This design was run with a modified .lib file in place of the original IHP SG13G2 PDK's. Gate delays, capacitances and power were changed (see the excerpt below), so these are not the results of the original IHP SG13G2. The PDK's .lef, .gds and wire RC files are unchanged.

<file path="config.mk">
export PLATFORM = ihp-sg13g2
export DESIGN_NAME = auto_phase_ctrl
export DESIGN_NICKNAME = d
export VERILOG_FILES = /design/src/rtl/auto_phase_ctrl.sv
export SDC_FILE = /design/constraint.sdc
export NUM_CORES = 1
export LEC_CHECK = 0
export ABC_CLOCK_PERIOD_IN_PS = 2000
export BUFFER_PORTS_ARGS = -buffer_cell sg13g2_buf_2
export CAP_MARGIN = 25
export CORE_AREA = 22 22 110 113
export CTS_BUF_LIST = sg13g2_buf_8
export DETAILED_ROUTE_END_ITERATION = 10
export DIE_AREA = 0 0 132 135
export LIB_FILES = /design/modified/sg13g2_stdcell_typ_1p20V_25C.lib
export PLACE_DENSITY = 0.8
export SKIP_CTS_REPAIR_TIMING = 1
export SYNTH_ARGS = -nofsm -noshare
export SYNTH_HDL_FRONTEND = slang
export SYNTH_SLANG_ARGS = --single-unit
</file>
<file path="constraint.sdc">
create_clock -name clk -period 2 [get_ports clk]
set_clock_uncertainty 0.05 [all_clocks]
set_input_delay 0.3 -clock clk [delete_from_list [all_inputs] [get_ports clk]]
set_output_delay 0.3 -clock clk [all_outputs]
set_load 0.05 [all_outputs]
</file>
<file path="src/rtl/auto_phase_ctrl.sv">
// rtl/auto_phase_ctrl.sv - per-approach signal head controller: green -> yellow -> all-red, plus service flash
//
// Ports:
//   clk       system clock
//   rst_n     asynchronous active-low reset
//   enable    start strobe from the sequencer, only looked at in IDLE
//   clear     synchronous abort / acknowledge, returns to IDLE
//   service   service-mode request (debounced level), flashes yellow
//   done      high while the cycle is complete and awaiting clear
//   verde     green lamp
//   galben    yellow lamp
//   rosu      red lamp
//   sec_left  seconds remaining in the current timed state, 0 otherwise

module auto_phase_ctrl #(
  parameter int unsigned DIV_FACTOR_SEC     = 10000000,
  parameter int unsigned SECUNDE_VERDE      = 25,
  parameter int unsigned SECUNDE_GALBEN     = 3,
  parameter int unsigned SECUNDE_ROSU_CLEAR = 2
) (
  input  logic       clk,
  input  logic       rst_n,
  input  logic       enable,
  input  logic       clear,
  input  logic       service,
  output logic       done,
  output logic       verde,
  output logic       galben,
  output logic       rosu,
  output logic [7:0] sec_left
);

  localparam int unsigned PW = (DIV_FACTOR_SEC > 2) ? $clog2(DIV_FACTOR_SEC) : 1;

  localparam logic [PW-1:0] PRE_LAST = PW'(DIV_FACTOR_SEC - 1);
  localparam logic [PW-1:0] PRE_HALF = PW'(DIV_FACTOR_SEC / 2 - 1);

  localparam logic [7:0] LOAD_VERDE  = 8'(SECUNDE_VERDE);
  localparam logic [7:0] LOAD_GALBEN = 8'(SECUNDE_GALBEN);
  localparam logic [7:0] LOAD_ROSU   = 8'(SECUNDE_ROSU_CLEAR);

  typedef enum logic [2:0] {
    S_IDLE,
    S_VERDE,
    S_GALBEN,
    S_ROSU_CLEAR,
    S_DONE,
    S_SERVICE
  } state_t;

  state_t        state;
  logic [PW-1:0] prescaler;
  logic          blink;
  logic [3:0]    lamps_q;   // {done, verde, galben, rosu}
  logic          tick;

  assign tick = (prescaler == PRE_LAST);
  assign {done, verde, galben, rosu} = lamps_q;

  // Output image of a state; written together with the state register so the
  // lamps always match the state they belong to.
  function automatic logic [3:0] decode(input state_t s, input logic b);
    case (s)
      S_VERDE:   decode = 4'b0100;
      S_GALBEN:  decode = 4'b0010;
      S_DONE:    decode = 4'b1001;
      S_SERVICE: decode = {2'b00, b, 1'b0};
      default:   decode = 4'b0001;
    endcase
  endfunction

  function automatic state_t next_timed(input state_t s);
    case (s)
      S_VERDE:  next_timed = S_GALBEN;
      S_GALBEN: next_timed = S_ROSU_CLEAR;
      default:  next_timed = S_DONE;
    endcase
  endfunction

  function automatic logic [7:0] load_of(input state_t s);
    case (s)
      S_VERDE:  load_of = LOAD_GALBEN;
      S_GALBEN: load_of = LOAD_ROSU;
      default:  load_of = 8'd0;
    endcase
  endfunction

  always_ff @(posedge clk or negedge rst_n) begin
    if (!rst_n) begin
      state     <= S_IDLE;
      prescaler <= '0;
      sec_left  <= 8'd0;
      blink     <= 1'b0;
      lamps_q   <= 4'b0001;
    end else if (clear) begin
      state     <= S_IDLE;
      prescaler <= '0;
      sec_left  <= 8'd0;
      blink     <= 1'b0;
      lamps_q   <= decode(S_IDLE, 1'b0);
    end else if (service) begin
      if (state != S_SERVICE) begin
        state     <= S_SERVICE;
        prescaler <= '0;
        sec_left  <= 8'd0;
        blink     <= 1'b1;
        lamps_q   <= decode(S_SERVICE, 1'b1);
      end else begin
        prescaler <= tick ? '0 : prescaler + PW'(1);
        // Two toggles per prescaler period give a 50% duty 1 Hz flash.
        if (tick || prescaler == PRE_HALF) begin
          blink   <= ~blink;
          lamps_q <= decode(S_SERVICE, ~blink);
        end
      end
    end else begin
      case (state)
        S_IDLE: begin
          prescaler <= '0;
          blink     <= 1'b0;
          if (enable) begin
            state    <= S_VERDE;
            sec_left <= LOAD_VERDE;
            lamps_q  <= decode(S_VERDE, 1'b0);
          end
        end
        S_VERDE, S_GALBEN, S_ROSU_CLEAR: begin
          if (tick) begin
            prescaler <= '0;
            if (sec_left == 8'd1) begin
              state    <= next_timed(state);
              sec_left <= load_of(state);
              lamps_q  <= decode(next_timed(state), 1'b0);
            end else begin
              sec_left <= sec_left - 8'd1;
            end
          end else begin
            prescaler <= prescaler + PW'(1);
          end
        end
        S_DONE: begin
          // Held until clear; enable has no effect here.
          prescaler <= '0;
        end
        S_SERVICE: begin
          // Service request dropped: park in IDLE with red on.
          state     <= S_IDLE;
          prescaler <= '0;
          sec_left  <= 8'd0;
          blink     <= 1'b0;
          lamps_q   <= decode(S_IDLE, 1'b0);
        end
        default: begin
          state     <= S_IDLE;
          prescaler <= '0;
          sec_left  <= 8'd0;
          blink     <= 1'b0;
          lamps_q   <= decode(S_IDLE, 1'b0);
        end
      endcase
    end
  end

endmodule
</file>
<file path="ihp-sg13g2_excerpts/config.mk">
# Excerpt of ihp-sg13g2/config.mk
# A value set with ?= is a default, which the design's own settings replace.
export DONT_USE_CELLS += \
sg13g2_lgcp_1 \
sg13g2_sighold \
sg13g2_slgcp_1 \
sg13g2_dfrbp_2
export CORE_MARGIN ?= 17.5
export PLACE_DENSITY ?= 0.65
export MIN_ROUTING_LAYER    ?= Metal2
export MAX_ROUTING_LAYER    ?= Metal5
</file>
<file path="ihp-sg13g2_excerpts/tech.lef">
# Excerpt of ihp-sg13g2/lef/sg13g2_tech.lef
LAYER Metal2
  TYPE ROUTING ;
  DIRECTION VERTICAL ;
  PITCH 0.48 ;
  WIDTH 0.20 ;
END Metal2
LAYER Metal3
  TYPE ROUTING ;
  DIRECTION HORIZONTAL ;
  PITCH 0.42 ;
  WIDTH 0.20 ;
END Metal3
LAYER Metal4
  TYPE ROUTING ;
  DIRECTION VERTICAL ;
  PITCH 0.48 ;
  WIDTH 0.20 ;
END Metal4
LAYER Metal5
  TYPE ROUTING ;
  DIRECTION HORIZONTAL ;
  PITCH 0.42 ;
  WIDTH 0.20 ;
END Metal5
# Excerpt of ihp-sg13g2/lef/sg13g2_stdcell.lef
SITE CoreSite
  CLASS CORE ;
  SIZE 0.48 BY 3.78 ;
END CoreSite
</file>
<file path="ihp-sg13g2_excerpts/setRC.tcl">
# Excerpt of ihp-sg13g2/setRC.tcl
# Resistance in kohm and capacitance in pF, per um of wire. Final timing uses extracted values instead.
set_layer_rc -layer Metal2 -resistance 2.53519E-03 -capacitance 1.69121E-04
set_layer_rc -layer Metal3 -resistance 1.54329E-03 -capacitance 1.82832E-04
set_layer_rc -layer Metal4 -resistance 6.31424E-04 -capacitance 1.66454E-04
set_layer_rc -layer Metal5 -resistance 6.84051E-04 -capacitance 8.57431E-05
set_wire_rc -signal -resistance 2.07259E-03 -capacitance 1.73072E-04
set_wire_rc -clock -resistance 2.48603E-03 -capacitance 1.44812E-04
</file>
<file path="ihp-sg13g2_excerpts/modified/cells.lib">
/* modified .lib (not the original values) */
/* Excerpt of the modified library that the flow read. Cells: for some kinds of gate, the type with
   the most total area after synthesis of run 1. It also covers part of the worst setup path after
   synthesis of run 1. Delay tables are given for some arcs of that path, cut to the rows and
   columns near its slews and loads. Of an arc's conditions, only those that set its delay on the
   path are kept. The other tables are samples, cut to their first index points. Other cells,
   attributes and tables are omitted. */
/* /design/modified/sg13g2_stdcell_typ_1p20V_25C.lib (modified) */
library (sg13g2_stdcell_typ_1p20V_25C) {
  delay_model : table_lookup;
  capacitive_load_unit (1,pf);
  leakage_power_unit : "1pW";
  time_unit : "1ns";
  voltage_unit : "1V";
  nom_voltage : 1.2;
  power_lut_template (POWER_7x7ds1) {
    variable_1 : input_transition_time;
    variable_2 : total_output_net_capacitance;
  }
  lu_table_template (TIMING_DELAY_7x7ds1) {
    variable_1 : input_net_transition;
    variable_2 : total_output_net_capacitance;
  }
  power_lut_template (passive_POWER_7x1ds1) {
    variable_1 : input_transition_time;
  }
  cell (sg13g2_a21o_1) {
    area : 12.7008;
    pin (X) {
      direction : "output";
      function : "((A1*A2)+B1)";
      max_capacitance : 0.3;
      timing () {
        related_pin : "A1";
        timing_sense : positive_unate;
        timing_type : combinational;
        when : "!B1";
        cell_rise (TIMING_DELAY_7x7ds1) {
          index_1 ("0.0186, 0.0966, 0.174");
          index_2 ("0.001, 0.0234");
          values ( \
            "0.0419997, 0.0787592", \
            "0.0606544, 0.0974787", \
            "0.0738748, 0.111283" \
          );
        }
      }
    }
    pin (A1) {
      direction : "input";
      capacitance : 0.00309804;
    }
    pin (A2) {
      direction : "input";
      capacitance : 0.00320037;
    }
    pin (B1) {
      direction : "input";
      capacitance : 0.00300006;
    }
  }
  cell (sg13g2_a21oi_1) {
    area : 9.072;
    cell_leakage_power : 179.729;
    pin (Y) {
      direction : "output";
      function : "!((A1*A2)+B1)";
      max_capacitance : 0.3;
    }
    pin (A1) {
      direction : "input";
      capacitance : 0.00343587;
    }
    pin (A2) {
      direction : "input";
      capacitance : 0.00347642;
    }
    pin (B1) {
      direction : "input";
      capacitance : 0.00328125;
    }
  }
  cell (sg13g2_and2_1) {
    area : 9.072;
    cell_leakage_power : 147.243;
    pin (X) {
      direction : "output";
      function : "(A*B)";
      max_capacitance : 0.3;
      timing () {
        related_pin : "B";
        timing_sense : positive_unate;
        timing_type : combinational;
        cell_rise (TIMING_DELAY_7x7ds1) {
          index_1 ("0.174, 0.3294");
          index_2 ("0.001, 0.0234");
          values ( \
            "0.110574, 0.174321", \
            "0.137938, 0.203956" \
          );
        }
      }
    }
    pin (A) {
      direction : "input";
      capacitance : 0.00221203;
    }
    pin (B) {
      direction : "input";
      capacitance : 0.00220642;
    }
  }
  cell (sg13g2_buf_1) {
    area : 7.2576;
    cell_leakage_power : 202.983;
    pin (X) {
      direction : "output";
      function : "A";
      max_capacitance : 0.3;
      timing () {
        related_pin : "A";
        timing_sense : positive_unate;
        timing_type : combinational;
        cell_rise (TIMING_DELAY_7x7ds1) {
          index_1 ("0.0186, 0.0966");
          index_2 ("0.001, 0.0234");
          values ( \
            "0.0288265, 0.0668827", \
            "0.0481251, 0.0865522" \
          );
        }
      }
    }
    pin (A) {
      direction : "input";
      capacitance : 0.00199178;
    }
  }
  cell (sg13g2_dfrbpq_1) {
    area : 48.9888;
    cell_leakage_power : 515.621;
    pin (Q) {
      direction : "output";
      function : "IQ";
      max_capacitance : 0.3;
      timing () {
        related_pin : "CLK";
        timing_sense : non_unate;
        timing_type : rising_edge;
        cell_rise (TIMING_DELAY_7x7ds1) {
          index_1 ("0.0186, 0.0966, 0.174");
          index_2 ("0.001, 0.0234, 0.039");
          values ( \
            "0.134428, 0.190538, 0.22779", \
            "0.166739, 0.223344, 0.260695", \
            "0.188815, 0.245315, 0.282657" \
          );
        }
      }
    }
    pin (CLK) {
      direction : "input";
      capacitance : 0.00232653;
      internal_power () {
        rise_power (passive_POWER_7x1ds1) {
          index_1 ("0.0186, 0.0966, 0.174");
          values ( \
            "0.0181168, 0.0174832, 0.0175265" \
          );
        }
      }
    }
    pin (D) {
      direction : "input";
      capacitance : 0.00119248;
    }
    pin (RESET_B) {
      direction : "input";
      capacitance : 0.00427279;
    }
    ff (IQ,IQN) {
      clear : "RESET_B'";
      clocked_on : "CLK";
      next_state : "D";
    }
  }
  cell (sg13g2_inv_1) {
    area : 5.4432;
    cell_leakage_power : 112.776;
    pin (Y) {
      direction : "output";
      function : "!(A)";
      max_capacitance : 0.3;
      timing () {
        related_pin : "A";
        timing_sense : negative_unate;
        timing_type : combinational;
        cell_rise (TIMING_DELAY_7x7ds1) {
          index_1 ("0.0186, 0.0966, 0.174");
          index_2 ("0.001, 0.0234");
          values ( \
            "0.0160405, 0.0662196", \
            "0.0310701, 0.0993556", \
            "0.0385783, 0.125603" \
          );
        }
      }
    }
    pin (A) {
      direction : "input";
      capacitance : 0.00266673;
    }
  }
  cell (sg13g2_mux2_1) {
    area : 18.144;
    cell_leakage_power : 342.411;
    pin (X) {
      direction : "output";
      function : "(!S*A0)+(S*A1)";
      max_capacitance : 0.3;
      timing () {
        related_pin : "S";
        timing_sense : negative_unate;
        timing_type : combinational;
        when : "(A0 * !A1)";
        cell_fall (TIMING_DELAY_7x7ds1) {
          index_1 ("0.0186, 0.0966");
          index_2 ("0.001, 0.0234");
          values ( \
            "0.1095, 0.1617", \
            "0.135874, 0.188018" \
          );
        }
      }
    }
    pin (A0) {
      direction : "input";
      capacitance : 0.00297519;
    }
    pin (A1) {
      direction : "input";
      capacitance : 0.00308653;
    }
    pin (S) {
      direction : "input";
      capacitance : 0.00540383;
    }
  }
  cell (sg13g2_nand2_1) {
    area : 7.2576;
    cell_leakage_power : 100.745;
    pin (Y) {
      direction : "output";
      function : "!(A*B)";
      max_capacitance : 0.3;
      timing () {
        related_pin : "B";
        timing_sense : negative_unate;
        timing_type : combinational;
        cell_fall (TIMING_DELAY_7x7ds1) {
          index_1 ("0.0186, 0.0966");
          index_2 ("0.001, 0.0234, 0.039");
          values ( \
            "0.0213871, 0.0781867, 0.117034", \
            "0.0364136, 0.100687, 0.140012" \
          );
        }
      }
    }
    pin (A) {
      direction : "input";
      capacitance : 0.00354969;
    }
    pin (B) {
      direction : "input";
      capacitance : 0.00366309;
    }
  }
  cell (sg13g2_nor2_1) {
    area : 7.2576;
    cell_leakage_power : 89.5574;
    pin (Y) {
      direction : "output";
      function : "!(A+B)";
      max_capacitance : 0.3;
      internal_power () {
        related_pin : "B";
        rise_power (POWER_7x7ds1) {
          index_1 ("0.0186, 0.0966, 0.174");
          index_2 ("0.001, 0.0234");
          values ( \
            "0.00223291, 0.00265055", \
            "0.00214952, 0.00239736", \
            "0.00230356, 0.00237525" \
          );
        }
      }
    }
    pin (A) {
      direction : "input";
      capacitance : 0.00304068;
    }
    pin (B) {
      direction : "input";
      capacitance : 0.00291906;
    }
  }
  cell (sg13g2_nor3_1) {
    area : 9.072;
    pin (Y) {
      direction : "output";
      function : "!(A+B+C)";
      max_capacitance : 0.3;
      timing () {
        related_pin : "A";
        timing_sense : negative_unate;
        timing_type : combinational;
        cell_rise (TIMING_DELAY_7x7ds1) {
          index_1 ("0.0186, 0.0966");
          index_2 ("0.0234, 0.039, 0.0648");
          values ( \
            "0.159849, 0.239042, 0.369767", \
            "0.175731, 0.255172, 0.386355" \
          );
        }
      }
    }
    pin (A) {
      direction : "input";
      capacitance : 0.00301098;
    }
    pin (B) {
      direction : "input";
      capacitance : 0.00302226;
    }
    pin (C) {
      direction : "input";
      capacitance : 0.00289876;
    }
  }
  cell (sg13g2_o21ai_1) {
    area : 9.072;
    cell_leakage_power : 162.099;
    pin (Y) {
      direction : "output";
      function : "!((A1+A2)*B1)";
      max_capacitance : 0.3;
      timing () {
        related_pin : "A1";
        timing_sense : negative_unate;
        timing_type : combinational;
        cell_rise (TIMING_DELAY_7x7ds1) {
          index_1 ("0.0186, 0.0966");
          index_2 ("0.001, 0.0234");
          values ( \
            "0.0481259, 0.161011", \
            "0.0686508, 0.184343" \
          );
        }
      }
    }
    pin (A1) {
      direction : "input";
      capacitance : 0.00316926;
    }
    pin (A2) {
      direction : "input";
      capacitance : 0.00314016;
    }
    pin (B1) {
      direction : "input";
      capacitance : 0.00301705;
    }
  }
  cell (sg13g2_or2_1) {
    area : 9.072;
    cell_leakage_power : 160.853;
    pin (X) {
      direction : "output";
      function : "(A+B)";
      max_capacitance : 0.3;
      timing () {
        related_pin : "A";
        timing_sense : positive_unate;
        timing_type : combinational;
        cell_rise (TIMING_DELAY_7x7ds1) {
          index_1 ("0.0186, 0.0966, 0.174");
          index_2 ("0.001, 0.0234");
          values ( \
            "0.0434024, 0.0942026", \
            "0.0720184, 0.123222", \
            "0.0904727, 0.142345" \
          );
        }
      }
    }
    pin (A) {
      direction : "input";
      capacitance : 0.00274031;
    }
    pin (B) {
      direction : "input";
      capacitance : 0.0025498;
    }
  }
  cell (sg13g2_xnor2_1) {
    area : 14.5152;
    cell_leakage_power : 225.93;
    pin (Y) {
      direction : "output";
      function : "!(A^B)";
      max_capacitance : 0.3;
      timing () {
        related_pin : "A";
        timing_sense : non_unate;
        timing_type : combinational;
        cell_rise (TIMING_DELAY_7x7ds1) {
          index_1 ("0.0186, 0.0966, 0.174");
          index_2 ("0.001, 0.0234");
          values ( \
            "0.028286, 0.0969358", \
            "0.0426077, 0.113663", \
            "0.0515045, 0.128111" \
          );
        }
      }
      internal_power () {
        related_pin : "B";
        rise_power (POWER_7x7ds1) {
          index_1 ("0.0186, 0.0966, 0.174");
          index_2 ("0.001, 0.0234, 0.039");
          values ( \
            "0.0081933, 0.00815925, 0.00797336", \
            "0.00784599, 0.00800837, 0.00796891", \
            "0.00785174, 0.00802273, 0.00796609" \
          );
        }
      }
    }
    pin (A) {
      direction : "input";
      capacitance : 0.00494718;
    }
    pin (B) {
      direction : "input";
      capacitance : 0.00447771;
    }
  }
}
</file>
The following results are with the modified .lib, not the original.
Yosys cells after proc, flatten, opt, wreduce, memory -nomap -nowiden
Index checks and enable logic that the tools add are counted.
- output and inout port bits: 12
- input port bits: 5
- bits in registers: 40
- word-level logic and storage cells: 73
- bitwise operators: 1
- mux-type cells: 38
- equal/unequal tests: 19
- reductions and logical operators: 8
- $add $sub $neg: 2
- operators by type and width (cell ; number):
    24-bit two-way mux ; 5
    8-bit two-way mux ; 6
    4-bit two-way mux ; 7
    3-bit two-way mux ; 9
    24-bit by 1-bit adder with 24-bit output (second input constant) ; 1
    24-bit by 23-bit == test with 1-bit output (second input constant) ; 1
    24-bit == test (second input constant) ; 1
    8-bit case mux with 3 select lines ; 1
    4-bit case mux with 4 select lines ; 1
    4-bit != test (second input constant) ; 3
    4-bit case mux with 3 select lines ; 1
    5-bit AND reduction ; 2
    3-bit by 2-bit == test with 1-bit output (second input constant) ; 3
    3-bit == test (second input constant) ; 3
    3-bit case mux with 3 select lines ; 1
    8-bit by 1-bit == test with 1-bit output (second input constant) ; 1
    8-bit by 1-bit subtractor with 8-bit output (second input constant) ; 1
    3-bit by 1-bit == test with 1-bit output (second input constant) ; 2
    3-bit != test (second input constant) ; 2
    3-bit case mux with 2 select lines ; 1
    1-bit two-way mux ; 5
    4-bit by 2-bit != test with 1-bit output (second input constant) ; 1
    2-bit case mux with 2 select lines ; 1
    4-bit AND reduction ; 1
    8 further kinds ; 8

Logic depth before layout (Yosys ltp)
Gate-level depths: netlist of run 1.
- depth after elaboration: 14
- depth in mapped cells: 9
- depth with buffers taken out: 6

Worst setup path before layout of run 1
No wires, ideal clock.
- path kind: in2reg
- from: in service
- to: reg lamps_q[0]
- path slack: 0.891 ns
- setup time: 0.102 ns
- arrival time: 0.957 ns
- data required time: 1.848 ns
- path buffers: 1
- cell stages on the path: 7
- cell sequence: nor3_1 > and2_1 > buf_1 > nand2_1 > a221oi_1 > a21o_1 > mux2_1
- longest elaborated chain between the ends: 2
- elaborated cells on any way between the ends: 8
- those cells by class: eq/ne: 5; mux: 2; reduce/logical: 1
- ends and longest elaborated chain (item ; RTL line ; text):
    start, declared ; 25 ; input logic service,
    4-bit by 2-bit != test with 1-bit output (no line), or another cell as far along ; - ;
    5-bit AND reduction (no line) or 4-bit two-way mux (tied branches) ; - ;
    end signal, assigned ; 100 ; lamps_q <= decode(S_IDLE, 1'b0);
    end signal, assigned ; 107 ; lamps_q <= decode(S_SERVICE, 1'b1);
    end signal, assigned ; 113 ; lamps_q <= decode(S_SERVICE, ~blink);
    end, declared ; 54 ; logic [3:0] lamps_q;
Parallel ways exist; a longest one is shown, timed or not.
A chain may end at the register's enable or synchronous reset.

Worst setup path after layout of run 1
- from: reg prescaler[1]
- to: reg state[0]
- longest elaborated chain between the ends: 3
- ends and longest elaborated chain (item ; RTL line ; text):
    start, declared ; 52 ; logic [PW-1:0] prescaler;
    start signal, assigned ; 109 ; prescaler <= tick ? '0 : prescaler + PW'(1);
    start signal, assigned ; 138 ; prescaler <= prescaler + PW'(1);
    24-bit == test ; 57 ; assign tick = (prescaler == PRE_LAST);
    4-bit != test (no line) ; - ;
    5-bit AND reduction (no line) ; - ;
    end signal, assigned ; 131 ; state <= next_timed(state);
    end, declared ; 51 ; state_t state;
Every way passes these cells.

Cells and area after synthesis of run 1, for the excerpt's cell types
- cells by type (cell ; number ; area of all instances (µm²)):
    dfrbpq_1 ; 40 ; 1959.6
    nor2_1 ; 38 ; 275.8
    xnor2_1 ; 14 ; 203.2
    nand2_1 ; 19 ; 137.9
    o21ai_1 ; 11 ; 99.8
    a21oi_1 ; 10 ; 90.7
    and2_1 ; 10 ; 90.7
    a21o_1 ; 7 ; 88.9
    inv_1 ; 16 ; 87.1
    buf_1 ; 11 ; 79.8
    or2_1 ; 7 ; 63.5
    mux2_1 ; 3 ; 54.4
    nor3_1 ; 6 ; 54.4
    types not in the excerpt (14) ; 76 ; 859.8
    total ; 268 ; 4145.7

Cell delays on the worst setup path before layout of run 1
No wires, ideal clock.
- path kind: in2reg
- arrival at the input port: 0.3000 ns
- arc by arc (cell ; arc ; edge in and out ; input slew (ns) ; load capacitance (pF) ; cell delay (ns) ; output arrival (ns)):
    nor3_1 ; A->Y ; fall->rise ; 0.0000 ; 0.0240 ; 0.1590 ; 0.4590
    and2_1 ; B->X ; rise->rise ; 0.1918 ; 0.0020 ; 0.1166 ; 0.5756
    buf_1 ; A->X ; rise->rise ; 0.0244 ; 0.0205 ; 0.0634 ; 0.6390
    nand2_1 ; B->Y ; rise->fall ; 0.0535 ; 0.0069 ; 0.0439 ; 0.6830
    a221oi_1 ; B2->Y ; fall->rise ; 0.0353 ; 0.0065 ; 0.0845 ; 0.7675
    a21o_1 ; A1->X ; rise->rise ; 0.0782 ; 0.0120 ; 0.0742 ; 0.8417
    mux2_1 ; S->X ; rise->fall ; 0.0330 ; 0.0012 ; 0.1148 ; 0.9566
- arrival time: 0.9566 ns
- data required time: 1.8475 ns
- path slack: 0.8910 ns

The following results are with the modified .lib, not the original.
==> key figures, run 1 <==
Hold path
  – Hold Crit Start: lamps_q[3]
  – Min-delay worst type: register to register
  – Worst hold endpoint: lamps_q[3]
  – Worst Hold Path Cells: 1

Synthesis
  – Synth area leaders: dfrbpq_1, nor2_1, xnor2_1
  – Cell taking the most area after synthesis: dfrbpq_1
  – Distinct cell type count after synthesis: 27
  – Seq/Total Area, Yosys: 0.473
  – Avg Cell Area, Syn: 15.5 µm²
  – Most frequent cell after synthesis: dfrbpq_1
  – Post-synth top flop: dfrbpq_1
  – Mapped cell area: 4150 µm²
  – Synth top area share: 0.473
  – Syn Nets: 273
  – Cells after Synth: 268
  – Yosys reg bits: 40
  – Synth warnings: 1
  – Commonest cells in the netlist: dfrbpq_1, nor2_1, nand2_1

CTS
  – CTS tree: done
  – Inserted Clock Buffers: 9
  – Worst-path clk slew: 10 ps
  – CTS Sinks: 40
  – Clk Latency, worst-skew pair: 90 ps
  – Bufs on Longest Clock Path: 2
  – H-tree levels: 3
  – Clock root buffer: buf_8

Worst setup path
  – Critical Path RT: 1940 ps
  – CP max stage delay: 220 ps
  – Crit path max fanout: 6
  – Reg-to-reg startpoint: prescaler[1]
  – Crit-path leading delay family: simple AND/OR/NAND/NOR gates
  – Crit. End Element: register
  – Crit-path slowest cell: and4_1
  – Critical path startpoint category: register
  – Buf/Inv on CP: 0
  – CP Class: register to register
  – Worst r2r dst: state[0]
  – Worst path arrival time: 1170 ps
  – CP Cell Sequence: and4_1, and3_2, nand4_1, or2_1, a21o_1, mux2_1
  – R2R setup slack: 770 ps
  – FF-to-FF path depth: 6

Detailed routing
  – DR iter-0 viols: 118
  – Detailed-route wire length per cell: 23.1 µm
  – Vias per cell: 6.39
  – Final ANT Viol Nets: 0
  – Metal4 Routed Length: 126 µm
  – DRC viols: 0
  – Vias: 1879
  – Drt pass-1 iters: 4
  – Final wirelength: 6800 µm
  – Metal2 wire length: 3640 µm
  – Metal3 wire len: 3020 µm

Layout
  – Fillers: 420
  – Finished Cell Area: 4510 µm²
  – Share of cells above drive strength 1: 0.0918
  – Final net count: 301
  – ANT cells: 0
  – Area grow syn2layout: 8.75%

Die
  – Die width: 132 µm
  – Total core area: 7640 µm²
  – Initial Util: 0.543
  – Ports: 17
  – Tapcells: 0
  – Die Y: 135 µm
  – Die Footprint: 17800 µm²
  – Row cnt: 23

Global route
  – Gr ovfl total: 0
  – First-pass GRT wire length: 11100 µm
  – Initial antenna violation count: 0
  – GRT Total Usage: 0.0547
  – Vias in the first global route: 1956
  – Largest net degree at the start of global routing: 9

STA
  – Max Slew Vio Count: 0
  – Fin. Hold Viols: 0
  – Fin crit period: 1230 ps
  – Setup_tns: 0 ps
  – Worst-Margin Slew: 264 ps
  – Ratio of final minimum period to clock period: 0.617
  – Max-fanout violation count: 0
  – Slew HR: 0.895
  – RSZ-0062 raised after global routing: no
  – Max Freq: 810 MHz
  – Final setup fails: 0

Place
  – Placed Area: 4300 µm²
  – Routability cong.: 0.474
  – PortBufs: 16
  – Hpwl dp: 5180 µm

Power and ir drop
  – Peak supply drop: 4040 µV
  – Cell Pwr Density: 600 nW/µm²
  – Static Leak: 384 nW

Status
  – Status: complete, no violations

Job
  – Max Cap Viol: 0
[layout make-up]
cell class,count,area [µm²],share of cell area
clock buffers,9,212,0.0471
inverters,16,87.1,0.0193
repair buffers,29,240,0.0531
multi-input cells,200,2010,0.446
flip-flops and latches,40,1960,0.435
[sequential cells by signal, indices dropped and copies added, names as in the netlist]
name,cells
blink,1
sec_left,8
lamps_q,4
state,3
prescaler,24
[worst max path at each step]
stage | startpoint | endpoint | slack (ps) | depth (start not counted)
2_1_floorplan | service | lamps_q[0] | 890 | 7
3_3_place_gp | service | lamps_q[0] | 740 | 7
3_5_place_dp | service | lamps_q[0] | 730 | 7
4_1_cts | prescaler[0] | state[0] | 780 | 6
5_1_grt | prescaler[0] | state[0] | 720 | 6
6_report | prescaler[1] | state[0] | 770 | 6
[per-layer routing]
metal   up-vias  GRT usage  part of all wire
Metal5        -          0            0.0026
Metal4        2          0             0.019
Metal3       33     0.0877              0.44
Metal2      848      0.138              0.54
Metal1      996          -                 -
[worst reg2reg max path, stage by stage (launching register included)]
cell,delay [ps]
dfrbpq_1,190
and4_1,220
and3_2,170
nand4_1,190
or2_1,140
a21o_1,70
mux2_1,100
[cells by family after synthesis]
group | share of synthesized area
AO/OA/AOI/OAI | 0.0980
XOR/XNOR | 0.0875
buffers and inverters | 0.0425
flip-flops | 0.473
multiplexers | 0.0131
AND/OR/NAND/NOR | 0.286
[power by group]
| part | internal (mW) | total, mW | switching [mW] |
|---|---|---|---|
| Clock | 0.371 | 0.550 | 0.179 |
| Combinational | 0.103 | 0.263 | 0.160 |
| Sequential | 1.86 | 1.89 | 0.0268 |
| Total | 2.34 | 2.70 | 0.365 |
[through the flow]
stage	std cells	power (mW)	worst slack (ps)	hold slack [ps]	util
floorplan	268	2.09	891	158	-
global placement	285	2.16	738	167	0.563
detailed placement	285	2.16	734	171	0.563
CTS	294	2.72	781	175	0.590
global route	294	2.76	721	182	0.590
finish	294	2.70	765	173	0.590
[cell usage in the layout, fill, tap and decap left out, drive strengths merged, types with 10 or more instances in the layout]
master,synthesis,layout
o21ai,11,11
buf,12,38
nand3,15,15
dfrbpq,40,40
nand2,19,19
inv,16,16
xnor2,14,14
nor2,38,38
a21oi,11,11
xor2,11,11
and2,10,10
(Power assumes the default switching activity.)
==> run 2, diff against run 1 <==
Settings changed: ABC_CLOCK_PERIOD_IN_PS 2000 to 1200.
Clock period 2 ns to 1.2 ns, I/O delays scaled along.
The following results are with the modified .lib, not the original.
==> key figures, run 2 (same netlist as run 1, synthesis figures left out) <==
Detailed routing
  – Final ANT Viol Nets: 0
  – Detailed-route wire length per cell: 23.6 µm
  – DR iter-0 viols: 85
  – DRC viols: 0
  – Vias: 1927
  – Final wirelength: 7100 µm
  – Drt pass-1 iters: 4
  – Vias per cell: 6.40

STA
  – Max Freq: 926 MHz
  – Ratio of final minimum period to clock period: 0.900
  – Max Slew Vio Count: 0
  – Fin crit period: 1080 ps
  – Max-fanout violation count: 0
  – Final setup fails: 0
  – Worst-Margin Slew: 184 ps
  – Slew HR: 0.926
  – Fin. Hold Viols: 0
  – RSZ-0062 raised after global routing: no
  – PnR worst setup slack: 120 ps
  – Setup_tns: 0 ps

CTS
  – Bufs on Longest Clock Path: 2
  – Clock root buffer: buf_8
  – CTS Sinks: 40
  – CTS tree: done
  – Clk Latency, worst-skew pair: 90 ps
  – H-tree levels: 3
  – Inserted Clock Buffers: 9
  – Worst-path clk slew: 20 ps

Layout
  – Sequential Area: 1960 µm²
  – Finished Cell Area: 4560 µm²
  – Top Registers: prescaler x24, sec_left x8, lamps_q x4
  – Share of cells above drive strength 1: 0.0897
  – Commonest non-fill, non-tap cells in the layout: dfrbpq_1, nor2_1, buf_1
  – Commonest non-fill, non-tap cell in the layout: dfrbpq_1
  – Final net count: 308
  – Area grow syn2layout: 9.98%
  – Post-route insts no fill: 301
  – Most flops, register: prescaler
  – Final core occ: 0.597
  – ANT cells: 0
  – Fillers: 418
  – Multi-input logic area: 2010 µm²
  – Max reg flops: 24

Global route
  – GRT Total Usage: 0.0559
  – Initial antenna violation count: 0
  – Largest net degree at the start of global routing: 9
  – Vias in the first global route: 1895
  – First-pass GRT wire length: 11100 µm
  – Gr ovfl total: 0

Status
  – Status: complete, no violations

Place
  – Worst slack, placed: 130 ps
  – PortBufs: 16
  – Post-Place Cells: 292
  – Hpwl dp: 5380 µm
  – Routability cong.: 0.474
  – Placed Area: 4350 µm²

Worst setup path
  – Critical Path RT: 1140 ps
  – Crit path max fanout: 5
  – Buf/Inv on CP: 0
  – CP dominant cell by count: and4_1
  – CP Cell Sequence: and4_1, and3_2, and4_1, a221oi_1, a21o_1, mux2_1
  – Crit-path slowest cell: dfrbpq_1
  – CP Class: register to register
  – Worst path arrival time: 1020 ps
  – Crit-path leading delay family: simple AND/OR/NAND/NOR gates
  – CP max stage delay: 200 ps
  – Crit. End Element: register
  – Critical path startpoint category: register

Job
  – Max Cap Viol: 0

Power and ir drop
  – Peak supply drop: 9470 µV
  – Static Leak: 376 nW
  – Cell Pwr Density: 993 nW/µm²

Die
  – Die Footprint: 17800 µm²
  – Tapcells: 0
  – Die Y: 135 µm
  – Ports: 17
  – Initial Util: 0.543
  – Die width: 132 µm
  – Total core area: 7640 µm²
  – Row cnt: 23

Hold path
  – Min-delay worst type: register to register
## run 2: cell count changes in the layout (fill, tap and decap cells not counted), sizes merged
cell	change
buf	+7
## run 2: routing by layer
layer	share of wire	up-vias	track usage	wire length [µm]
Metal1	-	1012	-	-
Metal2	0.54	884	0.145	3850
Metal3	0.44	31	0.0867	3110
Metal5	0	-	0	0
Metal4	0.019	0	0	134
## run 2: stage by stage
stage               total power, mW  hold slack (ps)
global placement               3.60              166
finish                         4.53              174
global route                   4.63              181
detailed placement             3.61              170
CTS                            4.54              174
floorplan                      3.48              158
## run 2: worst register-to-register path: stages, from the launching register on
cell	delay, ps
dfrbpq_1	200
and4_1	150
and3_2	140
and4_1	200
a221oi_1	60
a21o_1	70
mux2_1	100
## run 2: worst paths after layout
kind	startpoint	endpoint	slack [ps]	cells after the start
worst min register to register	blink	blink	170	2
min in group asynchronous	rst_n	blink	200	1
worst min-delay path	blink	blink	170	2
worst max-delay path	prescaler[0]	lamps_q[0]	120	6
max in group asynchronous	rst_n	prescaler[10]	620	3
worst max register to register	prescaler[0]	lamps_q[0]	120	6
## run 2: area by class of cell
| cell class | count | area share |
|---|---|---|
| Sequential cell | 40 | 0.430 |
| Inverter | 16 | 0.0191 |
| Multi-Input combinational cell | 200 | 0.441 |
| Timing Repair Buffer | 36 | 0.0637 |
| Clock buffer | 9 | 0.0466 |
## run 2: report_power, final
group	total (mW)	switching (mW)	internal, mW
sequential	3.15	0.0465	3.11
clock	0.927	0.309	0.618
combinational	0.449	0.274	0.175
==> run 3, diff against run 2 <==
Settings changed: ABC_CLOCK_PERIOD_IN_PS 1200 to 900, PLACE_DENSITY 0.8 to 0.83.
Clock period 1.2 ns to 0.9 ns, I/O delays scaled along.
The following results are with the modified .lib, not the original.
==> key figures, run 3 (same netlist as run 1, synthesis figures left out) <==
STA
  – Fin. Hold Viols: 0
  – Final setup fails: 27
  – Ratio of final minimum period to clock period: 1.07
  – Setup_tns: -821 ps
  – Max-fanout violation count: 0
  – PnR worst setup slack: -65.9 ps
  – Max Freq: 1040 MHz
  – Worst-Margin Slew: 170 ps
  – Max Slew Vio Count: 0
  – Slew HR: 0.932
  – Hold slack: 145 ps
  – Fin crit period: 966 ps
  – RSZ-0062 raised after global routing: yes

Layout
  – Area grow syn2layout: 25.4%
  – Commonest non-fill, non-tap cell in the layout: buf_1
  – Share of cells above drive strength 1: 0.161
  – Final core occ: 0.681
  – Most flops, register: prescaler
  – Fillers: 389
  – Max reg flops: 24
  – Final net count: 373
  – ANT cells: 0
  – Commonest non-fill, non-tap cells in the layout: buf_1, dfrbpq_1, nor2_1
  – Top Registers: prescaler x24, sec_left x8, lamps_q x4

Status
  – Status: finished, violations left
  – Failing checks: negative setup slack

Detailed routing
  – Metal2 wire length: 4510 µm
  – Detailed-route wire length per cell: 21.3 µm
  – DRC viols: 0
  – Vias per cell: 5.77
  – Vias: 2154
  – Final wirelength: 7950 µm
  – Drt pass-1 iters: 4
  – Metal3 wire len: 3210 µm
  – DR iter-0 viols: 128
  – Metal4 Routed Length: 241 µm
  – Final ANT Viol Nets: 0
  – Max Used Layer: Metal4

Worst setup path
  – CP Class: register to register
  – R2R setup slack: -70 ps
  – Critical Path RT: 840 ps
  – Reg-to-reg startpoint: prescaler[2]
  – Crit path max fanout: 3
  – CP Launch Point: prescaler[2]
  – CP dominant cell by count: and4_1
  – CP max stage delay: 150 ps
  – Crit-path slowest cell: dfrbpq_2
  – Worst r2r dst: sec_left[3]
  – FF-to-FF path depth: 7
  – Critical path startpoint category: register
  – CP Cell Sequence: and4_1, and3_2, and4_1, buf_2, nand3b_1, o21ai_1, a22oi_1
  – Crit. End Element: register
  – Worst path arrival time: 910 ps

Power and ir drop
  – Power Total: 6.18 mW
  – Static Leak: 309 nW
  – Cell Pwr Density: 1190 nW/µm²
  – Peak supply drop: 13000 µV

Global route
  – First-pass GRT wire length: 12400 µm
  – Vias in the first global route: 2121
  – Gr ovfl total: 0
  – Initial antenna violation count: 0
  – Largest net degree at the start of global routing: 9
  – GRT Total Usage: 0.0621

Place
  – PortBufs: 16
  – Hpwl dp: 5930 µm
  – Routability cong.: 0.507

CTS
  – Worst-path clk slew: 20 ps
  – Clk Latency, worst-skew pair: 90 ps
  – H-tree levels: 3
  – CTS Sinks: 40
  – Clock root buffer: buf_8
  – Bufs on Longest Clock Path: 2
  – CTS tree: done
  – Inserted Clock Buffers: 9

Die
  – Die Footprint: 17800 µm²
  – Tapcells: 0
  – Ports: 17
  – Die width: 132 µm
  – Die Y: 135 µm
  – Row cnt: 23
  – Initial Util: 0.543
  – Total core area: 7640 µm²

Job
  – Max Cap Viol: 0

Hold path
  – Min-delay worst type: input pin to async pin
## run 3: changes by cell type in the layout (fill, tap and decap cells not counted), moves of 2 or more
cell / before / now
and2_2: 0 / 2
nand2_2: 0 / 3
inv_1: 16 / 23
dfrbpq_2: 0 / 4
and2_1: 10 / 8
buf_8: 9 / 12
nand2_1: 19 / 16
buf_2: 16 / 28
dfrbpq_1: 40 / 36
nor2_2: 0 / 7
nor2_1: 38 / 31
buf_1: 20 / 70
## run 3: cell type report
cell class,instances,area [µm²],share of cell area
clock inverters,7,38.1,0.00733
repair buffers,101,833,0.160
flip-flops and latches,40,1970,0.378
clock buffers,9,212,0.0408
multi-input cells,200,2060,0.397
inverters,16,87.1,0.0167
## run 3: power breakdown
part / internal (mW) / total [mW] / switching, mW
clock: 0.853 / 1.30 / 0.443
combinational: 0.287 / 0.696 / 0.409
sequential: 4.14 / 4.18 / 0.0406
total: 5.28 / 6.18 / 0.893
## run 3: per-layer routing
metal,up-vias,global-route usage
Metal5,-,0
Metal4,0,0
Metal3,41,0.0913
Metal2,962,0.168
Metal1,1151,-
## run 3: critical path: cells and delay by family (launching register included)
kind                   cells  cell delay, ps
buffers and inverters      1              50
AO/OA/AOI/OAI              2             120
flip-flops                 1             150
AND/OR/NAND/NOR            4             500
## run 3: metrics by stage
stage               area, µm²  instances  setup slack [ps]
floorplan                4160        268              -143
global placement         4760        345             -44.3
detailed placement       4760        345             -81.5
CTS                      5010        361             -85.7
global route             5200        373              -136
finish                   5200        373             -65.9
## run 3: how the worst max path moves through the flow
stage                     slack [ps]  depth (start not counted)          end
after floorplan                 -140                          7     state[0]
after global placement           -40                          7  sec_left[6]
after detailed placement         -80                          7  sec_left[6]
after CTS                        -90                          7  sec_left[6]
after global routing            -140                          8  sec_left[5]
final                            -70                          7  sec_left[3]
